Note: the PDK is modified. The flow below ran on IHP SG13G2 with a modified .lib file, in which the cells' delays, pin capacitances and power were randomly rescaled. The results are therefore not those of the original IHP SG13G2. The other PDK files (.lef, .gds, wire RC) are unchanged.

### src/rtl/timer_pkg.sv
// ---------------------------------------------------------------------------
// timer_pkg
// Shared definitions for the 64-bit timer compare/interrupt stage.
//   - Register offsets of the compare/interrupt registers (TCMP0/TCMP1/TIER/TISR)
//   - Counter width and compare-register reset value
//   - Bit positions of the enable and status flags
//   - merge_lanes(): byte-strobed merge of a 32-bit APB write into a register
// ---------------------------------------------------------------------------
package timer_pkg;

    localparam int          CNT_W           = 64;
    localparam logic [63:0] CMP_RST_DEFAULT = 64'hFFFF_FFFF_FFFF_FFFF;

    localparam logic [7:0]  TCMP0_OFF = 8'h10;
    localparam logic [7:0]  TCMP1_OFF = 8'h14;
    localparam logic [7:0]  TIER_OFF  = 8'h18;
    localparam logic [7:0]  TISR_OFF  = 8'h1C;

    localparam int          INT_EN_BIT = 0;
    localparam int          INT_ST_BIT = 0;

    // Lanes with strb[k]=1 take the new byte, the rest keep the old byte.
    function automatic logic [31:0] merge_lanes(input logic [31:0] old_v,
                                                input logic [31:0] new_v,
                                                input logic [3:0]  strb);
        logic [31:0] res;
        res = old_v;
        for (int k = 0; k < 4; k++) begin
            if (strb[k]) begin
                res[8*k +: 8] = new_v[8*k +: 8];
            end
        end
        return res;
    endfunction

endpackage

### src/rtl/cmp_int_ctrl_if.sv
// ---------------------------------------------------------------------------
// cmp_int_ctrl_if
// APB-side register bus of the timer compare/interrupt stage.
//   wr_CMP0/wr_CMP1/wr_TIER/wr_TISR : one-cycle write strobes per register
//   pstrb, wdata                    : byte strobes and write data
//   cmp_val, int_en, int_st         : register readback from the block
// master = register-bus side (APB decoder), slave = cmp_int_ctrl.
// ---------------------------------------------------------------------------
interface cmp_int_ctrl_if #(
    parameter int DATA_W = 32
) ();
    import timer_pkg::*;

    logic                  wr_CMP0;
    logic                  wr_CMP1;
    logic                  wr_TIER;
    logic                  wr_TISR;
    logic [DATA_W/8-1:0]   pstrb;
    logic [DATA_W-1:0]     wdata;
    logic [CNT_W-1:0]      cmp_val;
    logic                  int_en;
    logic                  int_st;

    modport master (
        output wr_CMP0, wr_CMP1, wr_TIER, wr_TISR, pstrb, wdata,
        input  cmp_val, int_en, int_st
    );

    modport slave (
        input  wr_CMP0, wr_CMP1, wr_TIER, wr_TISR, pstrb, wdata,
        output cmp_val, int_en, int_st
    );

endinterface

### src/rtl/cmp_match_det.sv
// ---------------------------------------------------------------------------
// cmp_match_det
// 64-bit count/compare equality with rising-edge detection, so a count that
// stays equal to the compare value for many cycles yields a single event.
//   clk        : clock
//   rst_n      : synchronous reset, active-low (clears match history)
//   count      : registered counter value
//   cmp_val    : current compare register
//   match_rise : one-cycle pulse on each new match
// ---------------------------------------------------------------------------
module cmp_match_det
    import timer_pkg::*;
(
    input  logic             clk,
    input  logic             rst_n,
    input  logic [CNT_W-1:0] count,
    input  logic [CNT_W-1:0] cmp_val,
    output logic             match_rise
);

    logic match;
    logic match_d;
    logic match_q;

    always_comb begin
        match   = (count == cmp_val);
        match_d = match;
    end

    always_ff @(posedge clk) begin
        if (!rst_n) begin
            match_q <= 1'b0;
        end else begin
            match_q <= match_d;
        end
    end

    // A compare write landing on the current count is also a new match,
    // because match_q still reflects the previous compare value.
    assign match_rise = match & ~match_q;

endmodule

### src/rtl/cmp_int_ctrl.sv
// ---------------------------------------------------------------------------
// cmp_int_ctrl
// Compare register, interrupt enable and sticky W1C interrupt status of the
// 64-bit timer.
//   clk     : timer/APB clock
//   rst_n   : synchronous reset, active-low
//   bus     : register bus (slave modport): write strobes, pstrb, wdata,
//             readback of cmp_val, int_en, int_st
//   count   : registered counter value from the counter stage
//   tim_int : timer interrupt = int_en & int_st
// ---------------------------------------------------------------------------
module cmp_int_ctrl
    import timer_pkg::*;
#(
    parameter logic [63:0] CMP_RST = CMP_RST_DEFAULT,
    parameter int          DATA_W  = 32
) (
    input  logic             clk,
    input  logic             rst_n,
    cmp_int_ctrl_if.slave    bus,
    input  logic [CNT_W-1:0] count,
    output logic             tim_int
);

    logic [CNT_W-1:0] cmp_val_d, cmp_val_q;
    logic             int_en_d,  int_en_q;
    logic             int_st_d,  int_st_q;
    logic             match_rise;

    cmp_match_det u_match_det (
        .clk        (clk),
        .rst_n      (rst_n),
        .count      (count),
        .cmp_val    (cmp_val_q),
        .match_rise (match_rise)
    );

    always_comb begin
        cmp_val_d = cmp_val_q;
        if (bus.wr_CMP0) begin
            cmp_val_d[DATA_W-1:0] =
                merge_lanes(cmp_val_q[DATA_W-1:0], bus.wdata, bus.pstrb);
        end
        if (bus.wr_CMP1) begin
            cmp_val_d[CNT_W-1:DATA_W] =
                merge_lanes(cmp_val_q[CNT_W-1:DATA_W], bus.wdata, bus.pstrb);
        end
    end

    always_comb begin
        int_en_d = int_en_q;
        if (bus.wr_TIER && bus.pstrb[0]) begin
            int_en_d = bus.wdata[INT_EN_BIT];
        end
    end

    // A new match wins over a same-cycle W1C so no event is ever lost.
    always_comb begin
        int_st_d = int_st_q;
        if (match_rise) begin
            int_st_d = 1'b1;
        end else if (bus.wr_TISR && bus.pstrb[0] && bus.wdata[INT_ST_BIT]) begin
            int_st_d = 1'b0;
        end
    end

    always_ff @(posedge clk) begin
        if (!rst_n) begin
            cmp_val_q <= CMP_RST;
            int_en_q  <= 1'b0;
            int_st_q  <= 1'b0;
        end else begin
            cmp_val_q <= cmp_val_d;
            int_en_q  <= int_en_d;
            int_st_q  <= int_st_d;
        end
    end

    assign bus.cmp_val = cmp_val_q;
    assign bus.int_en  = int_en_q;
    assign bus.int_st  = int_st_q;
    assign tim_int     = int_en_q & int_st_q;

endmodule

### src/flat_wrapper.sv
// flat-port wrapper written by rule: the top's interface ports become plain ports
module cmp_int_ctrl_flat import timer_pkg::*;
#(
    parameter logic [63:0] CMP_RST = CMP_RST_DEFAULT,
    parameter int          DATA_W  = 32
)
  (clk, rst_n, count, tim_int, bus_wr_CMP0, bus_wr_CMP1, bus_wr_TIER, bus_wr_TISR, bus_pstrb, bus_wdata, bus_cmp_val, bus_int_en, bus_int_st);
  cmp_int_ctrl_if #(.DATA_W(DATA_W)) bus_i ();
  input  logic clk;
  input  logic rst_n;
  input  logic [CNT_W-1:0] count;
  output logic tim_int;
  input wire logic [$bits(bus_i.wr_CMP0)-1:0] bus_wr_CMP0;
  input wire logic [$bits(bus_i.wr_CMP1)-1:0] bus_wr_CMP1;
  input wire logic [$bits(bus_i.wr_TIER)-1:0] bus_wr_TIER;
  input wire logic [$bits(bus_i.wr_TISR)-1:0] bus_wr_TISR;
  input wire logic [$bits(bus_i.pstrb)-1:0] bus_pstrb;
  input wire logic [$bits(bus_i.wdata)-1:0] bus_wdata;
  output wire logic [$bits(bus_i.cmp_val)-1:0] bus_cmp_val;
  output wire logic [$bits(bus_i.int_en)-1:0] bus_int_en;
  output wire logic [$bits(bus_i.int_st)-1:0] bus_int_st;
  assign bus_i.wr_CMP0 = bus_wr_CMP0;
  assign bus_i.wr_CMP1 = bus_wr_CMP1;
  assign bus_i.wr_TIER = bus_wr_TIER;
  assign bus_i.wr_TISR = bus_wr_TISR;
  assign bus_i.pstrb = bus_pstrb;
  assign bus_i.wdata = bus_wdata;
  assign bus_cmp_val = bus_i.cmp_val;
  assign bus_int_en = bus_i.int_en;
  assign bus_int_st = bus_i.int_st;
  cmp_int_ctrl #(.CMP_RST(CMP_RST), .DATA_W(DATA_W)) u_core (.clk(clk), .rst_n(rst_n), .bus(bus_i), .count(count), .tim_int(tim_int));
endmodule
### config.mk
export PLATFORM = ihp-sg13g2
export DESIGN_NAME = cmp_int_ctrl_flat
export DESIGN_NICKNAME = d
export VERILOG_FILES = /design/src/rtl/timer_pkg.sv /design/src/rtl/cmp_int_ctrl_if.sv /design/src/rtl/cmp_match_det.sv /design/src/rtl/cmp_int_ctrl.sv /design/src/flat_wrapper.sv
export SDC_FILE = /design/constraint.sdc
export NUM_CORES = 1
export LEC_CHECK = 0
export BUFFER_PORTS_ARGS = -buffer_cell sg13g2_buf_4
export CORE_MARGIN = 22
export CORE_UTILIZATION = 53
export DETAILED_ROUTE_END_ITERATION = 8
export LIB_FILES = /design/modified/sg13g2_stdcell_typ_1p20V_25C.lib
export PLACE_DENSITY_LB_ADDON = 0.1
export SYNTH_ARGS = -nofsm -noshare
export SYNTH_HDL_FRONTEND = slang
export SYNTH_SLANG_ARGS = --single-unit
### constraint.sdc
create_clock -name clk -period 2.3 [get_ports clk]
set_input_delay 0.46 -clock clk [delete_from_list [all_inputs] [get_ports clk]]
set_output_delay 0.46 -clock clk [all_outputs]
set_load 0.05 [all_outputs]
### ihp-sg13g2_excerpts/config.mk
# Excerpt of ihp-sg13g2/config.mk
# The design's config.mk overrides what is set with ?=.
export DONT_USE_CELLS += \
sg13g2_lgcp_1 \
sg13g2_sighold \
sg13g2_slgcp_1 \
sg13g2_dfrbp_2
export CORE_MARGIN ?= 17.5
export PLACE_DENSITY ?= 0.65
export MIN_ROUTING_LAYER    ?= Metal2
export MAX_ROUTING_LAYER    ?= Metal5
### ihp-sg13g2_excerpts/tech.lef
# Excerpt of ihp-sg13g2/lef/sg13g2_tech.lef
LAYER Metal2
  TYPE ROUTING ;
  DIRECTION VERTICAL ;
  PITCH 0.48 ;
  WIDTH 0.20 ;
END Metal2
LAYER Metal3
  TYPE ROUTING ;
  DIRECTION HORIZONTAL ;
  PITCH 0.42 ;
  WIDTH 0.20 ;
END Metal3
LAYER Metal4
  TYPE ROUTING ;
  DIRECTION VERTICAL ;
  PITCH 0.48 ;
  WIDTH 0.20 ;
END Metal4
LAYER Metal5
  TYPE ROUTING ;
  DIRECTION HORIZONTAL ;
  PITCH 0.42 ;
  WIDTH 0.20 ;
END Metal5
# Excerpt of ihp-sg13g2/lef/sg13g2_stdcell.lef
SITE CoreSite
  CLASS CORE ;
  SIZE 0.48 BY 3.78 ;
END CoreSite
### ihp-sg13g2_excerpts/setRC.tcl
# Excerpt of ihp-sg13g2/setRC.tcl
# kohm/um and pF/um, for estimates until the routed wires are extracted.
set_layer_rc -layer Metal2 -resistance 2.53519E-03 -capacitance 1.69121E-04
set_layer_rc -layer Metal3 -resistance 1.54329E-03 -capacitance 1.82832E-04
set_layer_rc -layer Metal4 -resistance 6.31424E-04 -capacitance 1.66454E-04
set_layer_rc -layer Metal5 -resistance 6.84051E-04 -capacitance 8.57431E-05
set_wire_rc -signal -resistance 2.07259E-03 -capacitance 1.73072E-04
set_wire_rc -clock -resistance 2.48603E-03 -capacitance 1.44812E-04
### ihp-sg13g2_excerpts/modified/cells.lib
/* Modified .lib (not the original IHP SG13G2 values) */
/* An excerpt, not the whole library; the values are the modified ones that the flow read. It holds,
   for a selection of cell families, the type with the most instances after synthesis of run 1. It
   also covers part of the worst setup path after layout of run 1. Delay tables are given for some
   arcs of that path, cut to the rows and columns near its slews and loads. The other tables are
   samples, cut to their first index points. Everything else is left out. */
/* /design/modified/sg13g2_stdcell_typ_1p20V_25C.lib (modified) */
library (sg13g2_stdcell_typ_1p20V_25C) {
  delay_model : table_lookup;
  capacitive_load_unit (1,pf);
  leakage_power_unit : "1pW";
  time_unit : "1ns";
  voltage_unit : "1V";
  nom_voltage : 1.2;
  power_lut_template (POWER_7x7ds1) {
    variable_1 : input_transition_time;
    variable_2 : total_output_net_capacitance;
  }
  lu_table_template (TIMING_DELAY_7x7ds1) {
    variable_1 : input_net_transition;
    variable_2 : total_output_net_capacitance;
  }
  power_lut_template (passive_POWER_7x1ds1) {
    variable_1 : input_transition_time;
  }
  cell (sg13g2_a21oi_1) {
    area : 9.072;
    cell_leakage_power : 83.5682;
    pin (Y) {
      direction : "output";
      function : "!((A1*A2)+B1)";
      max_capacitance : 0.3;
      timing () {
        related_pin : "A1";
        timing_sense : negative_unate;
        timing_type : combinational;
        cell_rise (TIMING_DELAY_7x7ds1) {
          index_1 ("0.0186, 0.0966, 0.174");
          index_2 ("0.001, 0.0234");
          values ( \
            "0.0820928, 0.31273", \
            "0.127134, 0.369533", \
            "0.151789, 0.417291" \
          );
        }
      }
    }
    pin (A1) {
      direction : "input";
      capacitance : 0.00370712;
    }
    pin (A2) {
      direction : "input";
      capacitance : 0.00375087;
    }
    pin (B1) {
      direction : "input";
      capacitance : 0.0035403;
    }
  }
  cell (sg13g2_and2_1) {
    area : 9.072;
    cell_leakage_power : 78.4377;
    pin (X) {
      direction : "output";
      function : "(A*B)";
      max_capacitance : 0.3;
      timing () {
        related_pin : "A";
        timing_sense : positive_unate;
        timing_type : combinational;
        cell_rise (TIMING_DELAY_7x7ds1) {
          index_1 ("0.0186, 0.0966, 0.174");
          index_2 ("0.001, 0.0234, 0.039");
          values ( \
            "0.0841978, 0.171554, 0.227057", \
            "0.125079, 0.213671, 0.269077", \
            "0.151906, 0.241548, 0.297241" \
          );
        }
      }
    }
    pin (A) {
      direction : "input";
      capacitance : 0.00274596;
    }
    pin (B) {
      direction : "input";
      capacitance : 0.00273901;
    }
  }
  cell (sg13g2_buf_1) {
    area : 7.2576;
    cell_leakage_power : 45.23;
    pin (X) {
      direction : "output";
      function : "A";
      max_capacitance : 0.3;
      timing () {
        related_pin : "A";
        timing_sense : positive_unate;
        timing_type : combinational;
        cell_rise (TIMING_DELAY_7x7ds1) {
          index_1 ("0.0186, 0.0966, 0.174");
          index_2 ("0.001, 0.0234");
          values ( \
            "0.0839945, 0.194882", \
            "0.140227, 0.252195", \
            "0.175402, 0.288617" \
          );
        }
      }
    }
    pin (A) {
      direction : "input";
      capacitance : 0.00217285;
    }
  }
  cell (sg13g2_dfrbpq_1) {
    area : 48.9888;
    cell_leakage_power : 296.099;
    pin (Q) {
      direction : "output";
      function : "IQ";
      max_capacitance : 0.3;
      timing () {
        related_pin : "CLK";
        timing_sense : non_unate;
        timing_type : rising_edge;
        cell_rise (TIMING_DELAY_7x7ds1) {
          index_1 ("0.0186, 0.0966");
          index_2 ("0.001, 0.0234");
          values ( \
            "0.226652, 0.321256", \
            "0.28113, 0.376568" \
          );
        }
      }
    }
    pin (CLK) {
      direction : "input";
      capacitance : 0.00279738;
      internal_power () {
        rise_power (passive_POWER_7x1ds1) {
          index_1 ("0.0186, 0.0966, 0.174");
          values ( \
            "0.00695948, 0.00671611, 0.00673275" \
          );
        }
      }
    }
    pin (D) {
      direction : "input";
      capacitance : 0.00143382;
    }
    pin (RESET_B) {
      direction : "input";
      capacitance : 0.00513753;
    }
    ff (IQ,IQN) {
      clear : "RESET_B'";
      clocked_on : "CLK";
      next_state : "D";
    }
  }
  cell (sg13g2_inv_1) {
    area : 5.4432;
    cell_leakage_power : 47.8824;
    pin (Y) {
      direction : "output";
      function : "!(A)";
      max_capacitance : 0.3;
      timing () {
        related_pin : "A";
        timing_sense : negative_unate;
        timing_type : combinational;
        cell_rise (TIMING_DELAY_7x7ds1) {
          index_1 ("0.0186, 0.0966");
          index_2 ("0.001, 0.0234, 0.039");
          values ( \
            "0.0267341, 0.110366, 0.166578", \
            "0.0517834, 0.165593, 0.224045" \
          );
        }
      }
    }
    pin (A) {
      direction : "input";
      capacitance : 0.00338359;
    }
  }
  cell (sg13g2_mux2_1) {
    area : 18.144;
    cell_leakage_power : 169.974;
    pin (X) {
      direction : "output";
      function : "(!S*A0)+(S*A1)";
      max_capacitance : 0.3;
      timing () {
        related_pin : "A0";
        timing_sense : positive_unate;
        timing_type : combinational;
        cell_rise (TIMING_DELAY_7x7ds1) {
          index_1 ("0.0186, 0.0966");
          index_2 ("0.001, 0.0234");
          values ( \
            "0.0987584, 0.187037", \
            "0.143152, 0.231846" \
          );
        }
      }
    }
    pin (A0) {
      direction : "input";
      capacitance : 0.00333666;
    }
    pin (A1) {
      direction : "input";
      capacitance : 0.00346153;
    }
    pin (S) {
      direction : "input";
      capacitance : 0.00606037;
    }
  }
  cell (sg13g2_nand2_1) {
    area : 7.2576;
    cell_leakage_power : 56.8719;
    pin (Y) {
      direction : "output";
      function : "!(A*B)";
      max_capacitance : 0.3;
      internal_power () {
        related_pin : "B";
        rise_power (POWER_7x7ds1) {
          index_1 ("0.0186, 0.0966, 0.174");
          index_2 ("0.001, 0.0234");
          values ( \
            "0.00141943, 0.00152679", \
            "0.00130842, 0.00142773", \
            "0.00139308, 0.00138286" \
          );
        }
      }
    }
    pin (A) {
      direction : "input";
      capacitance : 0.0034054;
    }
    pin (B) {
      direction : "input";
      capacitance : 0.00351418;
    }
  }
  cell (sg13g2_nand4_1) {
    area : 10.8864;
    pin (Y) {
      direction : "output";
      function : "!(A*B*C*D)";
      max_capacitance : 0.3;
      timing () {
        related_pin : "D";
        timing_sense : negative_unate;
        timing_type : combinational;
        cell_fall (TIMING_DELAY_7x7ds1) {
          index_1 ("0.0966, 0.174, 0.3294, 0.6408, 1.263");
          index_2 ("0.001, 0.0234");
          values ( \
            "0.127289, 0.339282", \
            "0.148005, 0.36672", \
            "0.178413, 0.414198", \
            "0.219532, 0.494181", \
            "0.267606, 0.621905" \
          );
        }
      }
    }
    pin (A) {
      direction : "input";
      capacitance : 0.00338782;
    }
    pin (B) {
      direction : "input";
      capacitance : 0.0035522;
    }
    pin (C) {
      direction : "input";
      capacitance : 0.0035743;
    }
    pin (D) {
      direction : "input";
      capacitance : 0.00353922;
    }
  }
  cell (sg13g2_nor4_2) {
    area : 21.7728;
    cell_leakage_power : 139.674;
    pin (Y) {
      direction : "output";
      function : "!(A+B+C+D)";
      max_capacitance : 0.6;
      timing () {
        related_pin : "A";
        timing_sense : negative_unate;
        timing_type : combinational;
        cell_rise (TIMING_DELAY_7x7ds1) {
          index_1 ("0.174, 0.3294, 0.6408");
          index_2 ("0.001, 0.0468, 0.078");
          values ( \
            "0.269833, 0.759711, 1.08575", \
            "0.309649, 0.820114, 1.14722", \
            "0.355935, 0.921626, 1.25918" \
          );
        }
      }
    }
    pin (A) {
      direction : "input";
      capacitance : 0.00708342;
    }
    pin (B) {
      direction : "input";
      capacitance : 0.00703211;
    }
    pin (C) {
      direction : "input";
      capacitance : 0.00697663;
    }
    pin (D) {
      direction : "input";
      capacitance : 0.00680678;
    }
  }
  cell (sg13g2_o21ai_1) {
    area : 9.072;
    cell_leakage_power : 72.1848;
    pin (Y) {
      direction : "output";
      function : "!((A1+A2)*B1)";
      max_capacitance : 0.3;
      timing () {
        related_pin : "A2";
        timing_sense : negative_unate;
        timing_type : combinational;
        cell_rise (TIMING_DELAY_7x7ds1) {
          index_1 ("0.0186, 0.0966, 0.174");
          index_2 ("0.001, 0.0234, 0.039");
          values ( \
            "0.113459, 0.419746, 0.628048", \
            "0.170521, 0.488864, 0.697849", \
            "0.210571, 0.556382, 0.766217" \
          );
        }
      }
    }
    pin (A1) {
      direction : "input";
      capacitance : 0.00330412;
    }
    pin (A2) {
      direction : "input";
      capacitance : 0.00327379;
    }
    pin (B1) {
      direction : "input";
      capacitance : 0.00314544;
    }
  }
  cell (sg13g2_tiehi) {
    area : 7.2576;
    cell_leakage_power : 29.033;
    pin (L_HI) {
      direction : "output";
      function : "1";
    }
  }
  cell (sg13g2_xnor2_1) {
    area : 14.5152;
    cell_leakage_power : 118.808;
    pin (Y) {
      direction : "output";
      function : "!(A^B)";
      max_capacitance : 0.3;
      timing () {
        related_pin : "A";
        timing_sense : non_unate;
        timing_type : combinational;
        cell_rise (TIMING_DELAY_7x7ds1) {
          index_1 ("0.0966, 0.174, 0.3294");
          index_2 ("0.001, 0.0234");
          values ( \
            "0.0893122, 0.238255", \
            "0.107961, 0.26854", \
            "0.132849, 0.322108" \
          );
        }
      }
      internal_power () {
        related_pin : "B";
        rise_power (POWER_7x7ds1) {
          index_1 ("0.0186, 0.0966");
          index_2 ("0.001, 0.0234, 0.039");
          values ( \
            "0.00485234, 0.00483218, 0.00472209", \
            "0.00464666, 0.00474282, 0.00471945" \
          );
        }
      }
    }
    pin (A) {
      direction : "input";
      capacitance : 0.0069148;
    }
    pin (B) {
      direction : "input";
      capacitance : 0.00625862;
    }
  }
}
Results with the modified .lib:
# Use of the excerpt's cells after synthesis of run 1
[synth_cells_by_type]
columns = ["cell", "count", "total_area_um2"]
rows = [
  ["nand2_1", 137, 994.3],
  ["dfrbpq_1", 67, 3282.2],
  ["xnor2_1", 55, 798.3],
  ["nand4_1", 18, 196.0],
  ["buf_1", 17, 123.4],
  ["and2_1", 10, 90.7],
  ["nor4_2", 2, 43.5],
  ["inv_1", 2, 10.9],
  ["mux2_1", 1, 18.1],
  ["a21oi_1", 1, 9.1],
  ["o21ai_1", 1, 9.1],
  ["tiehi", 1, 7.3],
  ["types not in the excerpt (6)", 89, 812.9],
  ["all cells", 401, 6395.8],
]

# Slew, load and delay along the final worst setup path of run 1
# Loads are pin plus wire capacitance. Wire resistance can move a delay away from a plain table lookup.
[layout_path_start]
path_kind = "reg2reg"
launch_clock_arrival_ns = 0.5964
[layout_path_arcs]
columns = ["cell", "arc", "edges", "wire_delay_in_ns", "input_slew_ns", "fanout", "load_cap_pF", "cell_delay_ns"]
rows = [
  ["dfrbpq_1", "CLK to Q", "rise to rise", 0.0000, 0.0648, 3, 0.0194, 0.3371],
  ["xnor2_1", "A to Y", "rise to rise", 0.0002, 0.1253, 1, 0.0095, 0.1544],
  ["nand4_1", "D to Y", "rise to fall", 0.0001, 0.1214, 1, 0.0198, 0.3139],
  ["nor4_2", "A to Y", "fall to rise", 0.0005, 0.2872, 2, 0.0146, 0.4487],
  ["nand4_1", "D to Y", "rise to fall", 0.0002, 0.3346, 1, 0.0041, 0.2116],
  ["o21ai_1", "A2 to Y", "fall to rise", 0.0000, 0.1297, 1, 0.0027, 0.2123],
]
[layout_capture]
t_arrival_ns = 2.2754
required_ns = 2.6789
slack_ns = 0.4034

Results with the modified .lib:
==> results.md, run 1 <==
* Most common cell in the synthesized netlist: nand2_1
* Critical path class: register to register
* HP Class: primary input to register
* Pin count of the biggest net entering global routing at 17
* Site row count at 28
* Grt total ovfl at 0
* CTS Root Cell: buf_4
* Synth Flop Type: dfrbpq_1
* CP Data Arrival Time at 2280 ps
* Max cap viols at 0
* Setup TNS at 0 ps
* Final ANT Viol Nets at 0
* Num CTS Buffers at 17
* Vias in the first global route at 3633
* Clk_skew at 3.213 ps
* Die span in x at 153.9 um
* Pre-CTS WS at 266.8 ps
* DP Wirelength at 16080 um
* CP max FO at 3
* Layout Nets at 759
* Die ar. at 23670 um^2
* Clock latency on the worst-skew pair at 600 ps
* Final Cycle Share at 82.46%
* Status: finished with violations
* FF+latch count, synth at 67
* Final slew viol count at 0
* H-tree depth at 4
* Violated checks: max-fanout violations
* Top cell type by total area after synthesis: dfrbpq_1
* Average wire per standard cell at 28.94 um
* Share of Yosys cell area claimed by the top area cell type at 51.32%
* Power Density at 261.0 nW/um^2
* # diodes at 0
* Layout cell share with drive strength beyond 1 at 30.72%
* DR vias at 3555
* Mapped Cells at 401
* Final setup vio count at 0
* Hold_buf cts at 0
* Peak VDD IR at 5.486 mV
* FILL cells at 429
* Die extent in y at 153.9 um
* WP data required at 2680 ps
* Post-synthesis to final-layout area growth at 53.93%
* Crit path launch type: register
* CTS max path bufs at 2
* Drt via density at 5.354
* CTS tree: built
* Residual DRC count at 0
* CORE AREA at 11580 um^2
* Final worst slack at 403.4 ps
* CP Capture Type: register
* Synth area leaders: dfrbpq_1 51%, nand2_1 16%, xnor2_1 12%
* First-pass GRT wire length at 28120 um
* Layout Utilization at 84.99%
* Synth warn at 1
* Lkg Pwr at 101.9 nW
* Final Hold Fails at 0
* Crit-path cells: xnor2_1, nand4_1, nor4_2, nand4_1, o21ai_1
* Post-CTS Setup Bufs at 0
* RSZ-0062 raised after global routing: false
* Initial Util at 55.22%
* Syn Area/Cell at 15.95 um^2
* DRT Wirelength at 19220 um
* Global-route usage over all layers at 11.12%
* Drt initial violations at 256
* RePlAce Congestion at 0.5893
* Synth cell types at 18
* Mapped cell area at 6396 um^2
* Worst-Margin Slew at 334.6 ps
* Cell with the most instances on the worst path: nand4_1
* CTS resizes at 0
* Post-layout instance area at 9845 um^2
* Relative slew slack at 86.65%
* Post-synth top cells: 137 x nand2_1, 69 x nand3_1, 67 x dfrbpq_1
* Taps Inserted at 0
* Max incr delay on CP at 450 ps
* Max-fanout violation count at 1
* Worst-path clk slew at 70 ps
* Slowest CP cell: nor4_2
* PortBufs at 172
* Min Tclk post-route at 1897 ps
* Pre-Repair DR Iteration Count at 4
* Initial antenna violation count at 0
* Clk sinks at 67
* Sequential-to-total area share from yosys stat at 51.32%
* Post-Place Cell Area at 9335 um^2
* Worst Hold Slack at 131.5 ps
* IO Pins at 173
* Fmax at 527.3 MHz
stage by stage:
| step | cells | total power, W |
|---|---|---|
| after floorplan | 467 | 0.001279 |
| after global placement | 634 | 0.001532 |
| after detailed placement | 634 | 0.001548 |
| after CTS | 664 | 0.002577 |
| after global routing | 664 | 0.002671 |
| final | 664 | 0.002570 |
state kept, by name (all words and copies together) (netlist names):
| register | flops |
|---|---|
| u_core.bus.cmp_val | 64 |
| u_core.bus.int_en | 1 |
| u_core.bus.int_st | 1 |
| u_core.u_match_det.match_q | 1 |
final timing paths:
check	start	end	slack [ps]	cells after the start
max	u_core.bus.cmp_val[3]	u_core.bus.int_st	400	5
min	rst_n	u_core.bus.cmp_val[46]	130	2
max reg2reg	u_core.bus.cmp_val[3]	u_core.bus.int_st	400	5
min reg2reg	u_core.bus.cmp_val[9]	u_core.bus.cmp_val[9]	500	2
kinds of logic (layout without fill, tap and decap cells):
family	after synthesis	in the layout	share of synthesized area [%]
multiplexers	1	1	0.2837
buffers and inverters	19	216	2.099
XOR/XNOR	56	56	12.71
AND/OR/NAND/NOR	255	255	33.19
other	1	67	0.1135
flip-flops	67	67	51.32
AO/OA/AOI/OAI	2	2	0.2837
layout make-up:
| cell class | count | area [um^2] | share of cell area, % |
|---|---|---|---|
| repair buffers | 184 | 2584 | 26.24 |
| flip-flops and latches | 67 | 3282 | 33.34 |
| clock buffers | 30 | 509.8 | 5.179 |
| tie cells | 67 | 486.3 | 4.939 |
| multi-input cells | 314 | 2972 | 30.19 |
| inverters | 2 | 10.89 | 0.1106 |
routing by layer:
layer	track usage, %	vias to the layer above	routed length (um)
Metal1	-	1829	-
Metal2	30.26	1611	10830
Metal3	15.58	113	7722
Metal4	0.5248	2	661
Metal5	0	-	1
worst max-delay path: cells and delay by family, from the launching register on:
kind / cells / cell delay, ps
DFF: 1 / 340
AOI/OAI and AO/OA: 1 / 210
and+or+nand+nor: 3 / 970
xor gates and xnor gates: 1 / 150
where the power goes:
group          switching [W]  internal [W]
Sequential         0.0000514      0.000971
Clock               0.000341      0.000691
Combinational       0.000299      0.000217
Total               0.000691       0.00188
cells in the final DEF (no fill, tap or decap), drive strengths merged:
cell type	count
a21oi	1
and2	10
buf	214
dfrbpq	67
inv	2
mux2	1
nand2	137
nand2b	15
nand3	69
nand4	18
nor2	1
nor3	2
nor4	3
o21ai	1
tiehi	67
xnor2	55
xor2	1
Note: power is estimated with default switching activity, not from simulation.
==> inputs of run 2 (changes only) <==
Settings changed: CORE_UTILIZATION 53 to 49.
Clock period 2.3 ns to 1.8 ns, I/O delays scaled along.
Results with the modified .lib:
==> results.md, run 2 (synthesis results as in run 1) <==
* Footprint of the multi-input gates at 2990 um^2 (+0.61%)
* Crit-path cells: xnor2_1, nand4_1, nor4_2, buf_1, nand3_1, nor2_1
* WP data required at 2200 ps (-480 ps)
* Num CTS Buffers at 17 (unchanged)
* Pre-CTS WS at -104.7 ps (-371.5 ps)
* # diodes at 0 (unchanged)
* Final setup vio count at 0 (unchanged)
* Worst-path clk slew at 70 ps (about the same)
* CTS max path bufs at 2 (unchanged)
* Clock latency on the worst-skew pair at 600 ps (about the same)
* Peak VDD IR at 11.13 mV (+100%)
* Taps Inserted at 0 (unchanged)
* Layout cell share with drive strength beyond 1 at 32.12% (+1.4 points)
* Worst Hold Slack at 33.09 ps (-98.39 ps)
* FILL cells at 567 (+32%)
* Max FFs per register at 64 (unchanged)
* DP Wirelength at 15600 um (-2.9%)
* DR vias at 3495 (-1.7%)
* Initial antenna violation count at 0 (unchanged)
* Pre-Repair DR Iteration Count at 4 (unchanged)
* Crit path launch type: register
* Max-fanout violation count at 1 (unchanged)
* Final Cycle Share at 97.75% (+15 points)
* CORE AREA at 12900 um^2 (+11%)
* Clk sinks at 67 (unchanged)
* Vias in the first global route at 3628 (-0.14%)
* Final ANT Viol Nets at 0 (unchanged)
* H-tree depth at 4 (unchanged)
* Drt initial violations at 153 (-40%)
* RSZ-0062 raised after global routing: true
* PortBufs at 172 (unchanged)
* Critical path class: register to register
* Post-synthesis to final-layout area growth at 59.35%
* HP Class: primary input to register
* Power Density at 324.8 nW/um^2 (+24%)
* Die ar. at 25040 um^2 (+5.8%)
* Bufs and invs on worst path at 1 (+1)
* CP max FO at 3 (unchanged)
* Max incr delay on CP at 350 ps (-100 ps)
* Most frequent cells in the layout: 168 x buf_4, 137 x nand2_1, 69 x nand3_1
* CTS Root Cell: buf_4
* Relative slew slack at 86.87% (+0.21 points)
* Pin count of the biggest net entering global routing at 17 (unchanged)
* RePlAce Congestion at 0.5627 (-4.5%)
* Max cap viols at 0 (unchanged)
* CP Capture Type: register
* Layout Cells excl Fill at 688 (+3.6%)
* Average wire per standard cell at 27.35 um (-5.5%)
* DRT Wirelength at 18820 um (-2.1%)
* Grt total ovfl at 0 (unchanged)
* Clk_skew at 6.314 ps (+3.101 ps)
* Placed insts at 646 (+1.9%)
* Drt via density at 5.080 (-5.1%)
* Worst-Margin Slew at 329.3 ps (-5.340 ps)
* Die span in x at 158.2 um (+2.9%)
* Site row count at 30 (+7.1%)
* Final Hold Fails at 0 (unchanged)
* Layout Nets at 783 (+3.2%)
* CTS tree: built
* IO Pins at 173 (unchanged)
* Lkg Pwr at 128.5 nW (+26%)
* Fmax at 568.3 MHz (+7.8%)
* Violated checks: max-fanout violations
* CP Data Arrival Time at 2160 ps (-120 ps)
* Min Tclk post-route at 1760 ps (-137.0 ps)
* Register area at 3308 um^2 (+0.77%)
* Worst path top cell family by delay: simple AND/OR/NAND/NOR gates
* First-pass GRT wire length at 26350 um (-6.3%)
* Final worst slack at 40.47 ps (-363.0 ps)
* Global-route usage over all layers at 10.09% (-1.0 points)
* Residual DRC count at 0 (unchanged)
* Final slew viol count at 0 (unchanged)
* Status: finished with violations
* Commonest non-fill, non-tap cell in the layout: buf_4
* Die extent in y at 158.2 um (+2.9%)
* Initial Util at 49.58% (-5.6 points)
* Slowest CP cell: nor4_2
==> run 2: cell types whose count changed in the layout (fill, tap and decap cells not counted), sizes merged <==
cell | before | now
buf | 214 | 229
dlygate4sd3 | 0 | 9
==> run 2: through the flow <==
step	power (W)	utilization, %	cell area (um^2)	TNS [ps]
after floorplan	0.001634	-	6875	0
after global placement	0.001969	73.04	9422	-102.1
after detailed placement	0.001984	73.04	9422	-104.7
after CTS	0.003297	77.07	9943	0
after global routing	0.003440	79.00	10190	-115.6
final	0.003310	79.00	10190	0
==> run 2: repair_timing <==
| action | in CTS | in global routing |
|---|---|---|
| pin swaps | 1 | 19 |
| setup buffers | 0 | 3 |
| resized for setup | 2 | 20 |
| hold buffers | 0 | 9 |
| endpoints found under the hold margin | 0 | 11 |
| setup endpoints to repair | 2 | 8 |
==> run 2: worst paths after layout <==
path | startpoint | to | slack (ps) | cells past startpoint
worst max register to register | u_core.bus.cmp_val[2] | u_core.u_match_det.match_q | 40 | 6
worst min register to register | u_core.bus.cmp_val[39] | u_core.bus.cmp_val[39] | 500 | 2
worst min-delay path | bus_wdata[16] | u_core.bus.cmp_val[48] | 30 | 3
worst max-delay path | u_core.bus.cmp_val[2] | u_core.u_match_det.match_q | 40 | 6
==> run 2: power breakdown <==
part / internal [W] / switching, W
registers: 0.00125 / 0.0000617
logic: 0.000301 / 0.000387
clock network: 0.000882 / 0.000433
==> run 2: worst register-to-register path, stage delays in order (launching register included) <==
cell      delay (ps)
dfrbpq_2         320
xnor2_1          160
nand4_1          230
nor4_2           350
buf_1            240
nand3_1          130
nor2_1           140
==> run 2: layout make-up <==
| cell class | count | area share [%] |
|---|---|---|
| clock buffer | 30 | 5.003 |
| inverter | 2 | 0.1068 |
| multi-input combinational | 314 | 29.34 |
| sequential | 67 | 32.45 |
| tie | 67 | 4.771 |
| timing repair buffer | 208 | 28.32 |
==> run 2: per-layer routing <==
metal / global-route usage [%] / vias up / wire length (um)
Metal1: - / 1873 / -
Metal2: 27.34 / 1549 / 10530
Metal3: 14.60 / 73 / 7741
Metal4: 0 / 0 / 545
Metal5: 0 / - / 0
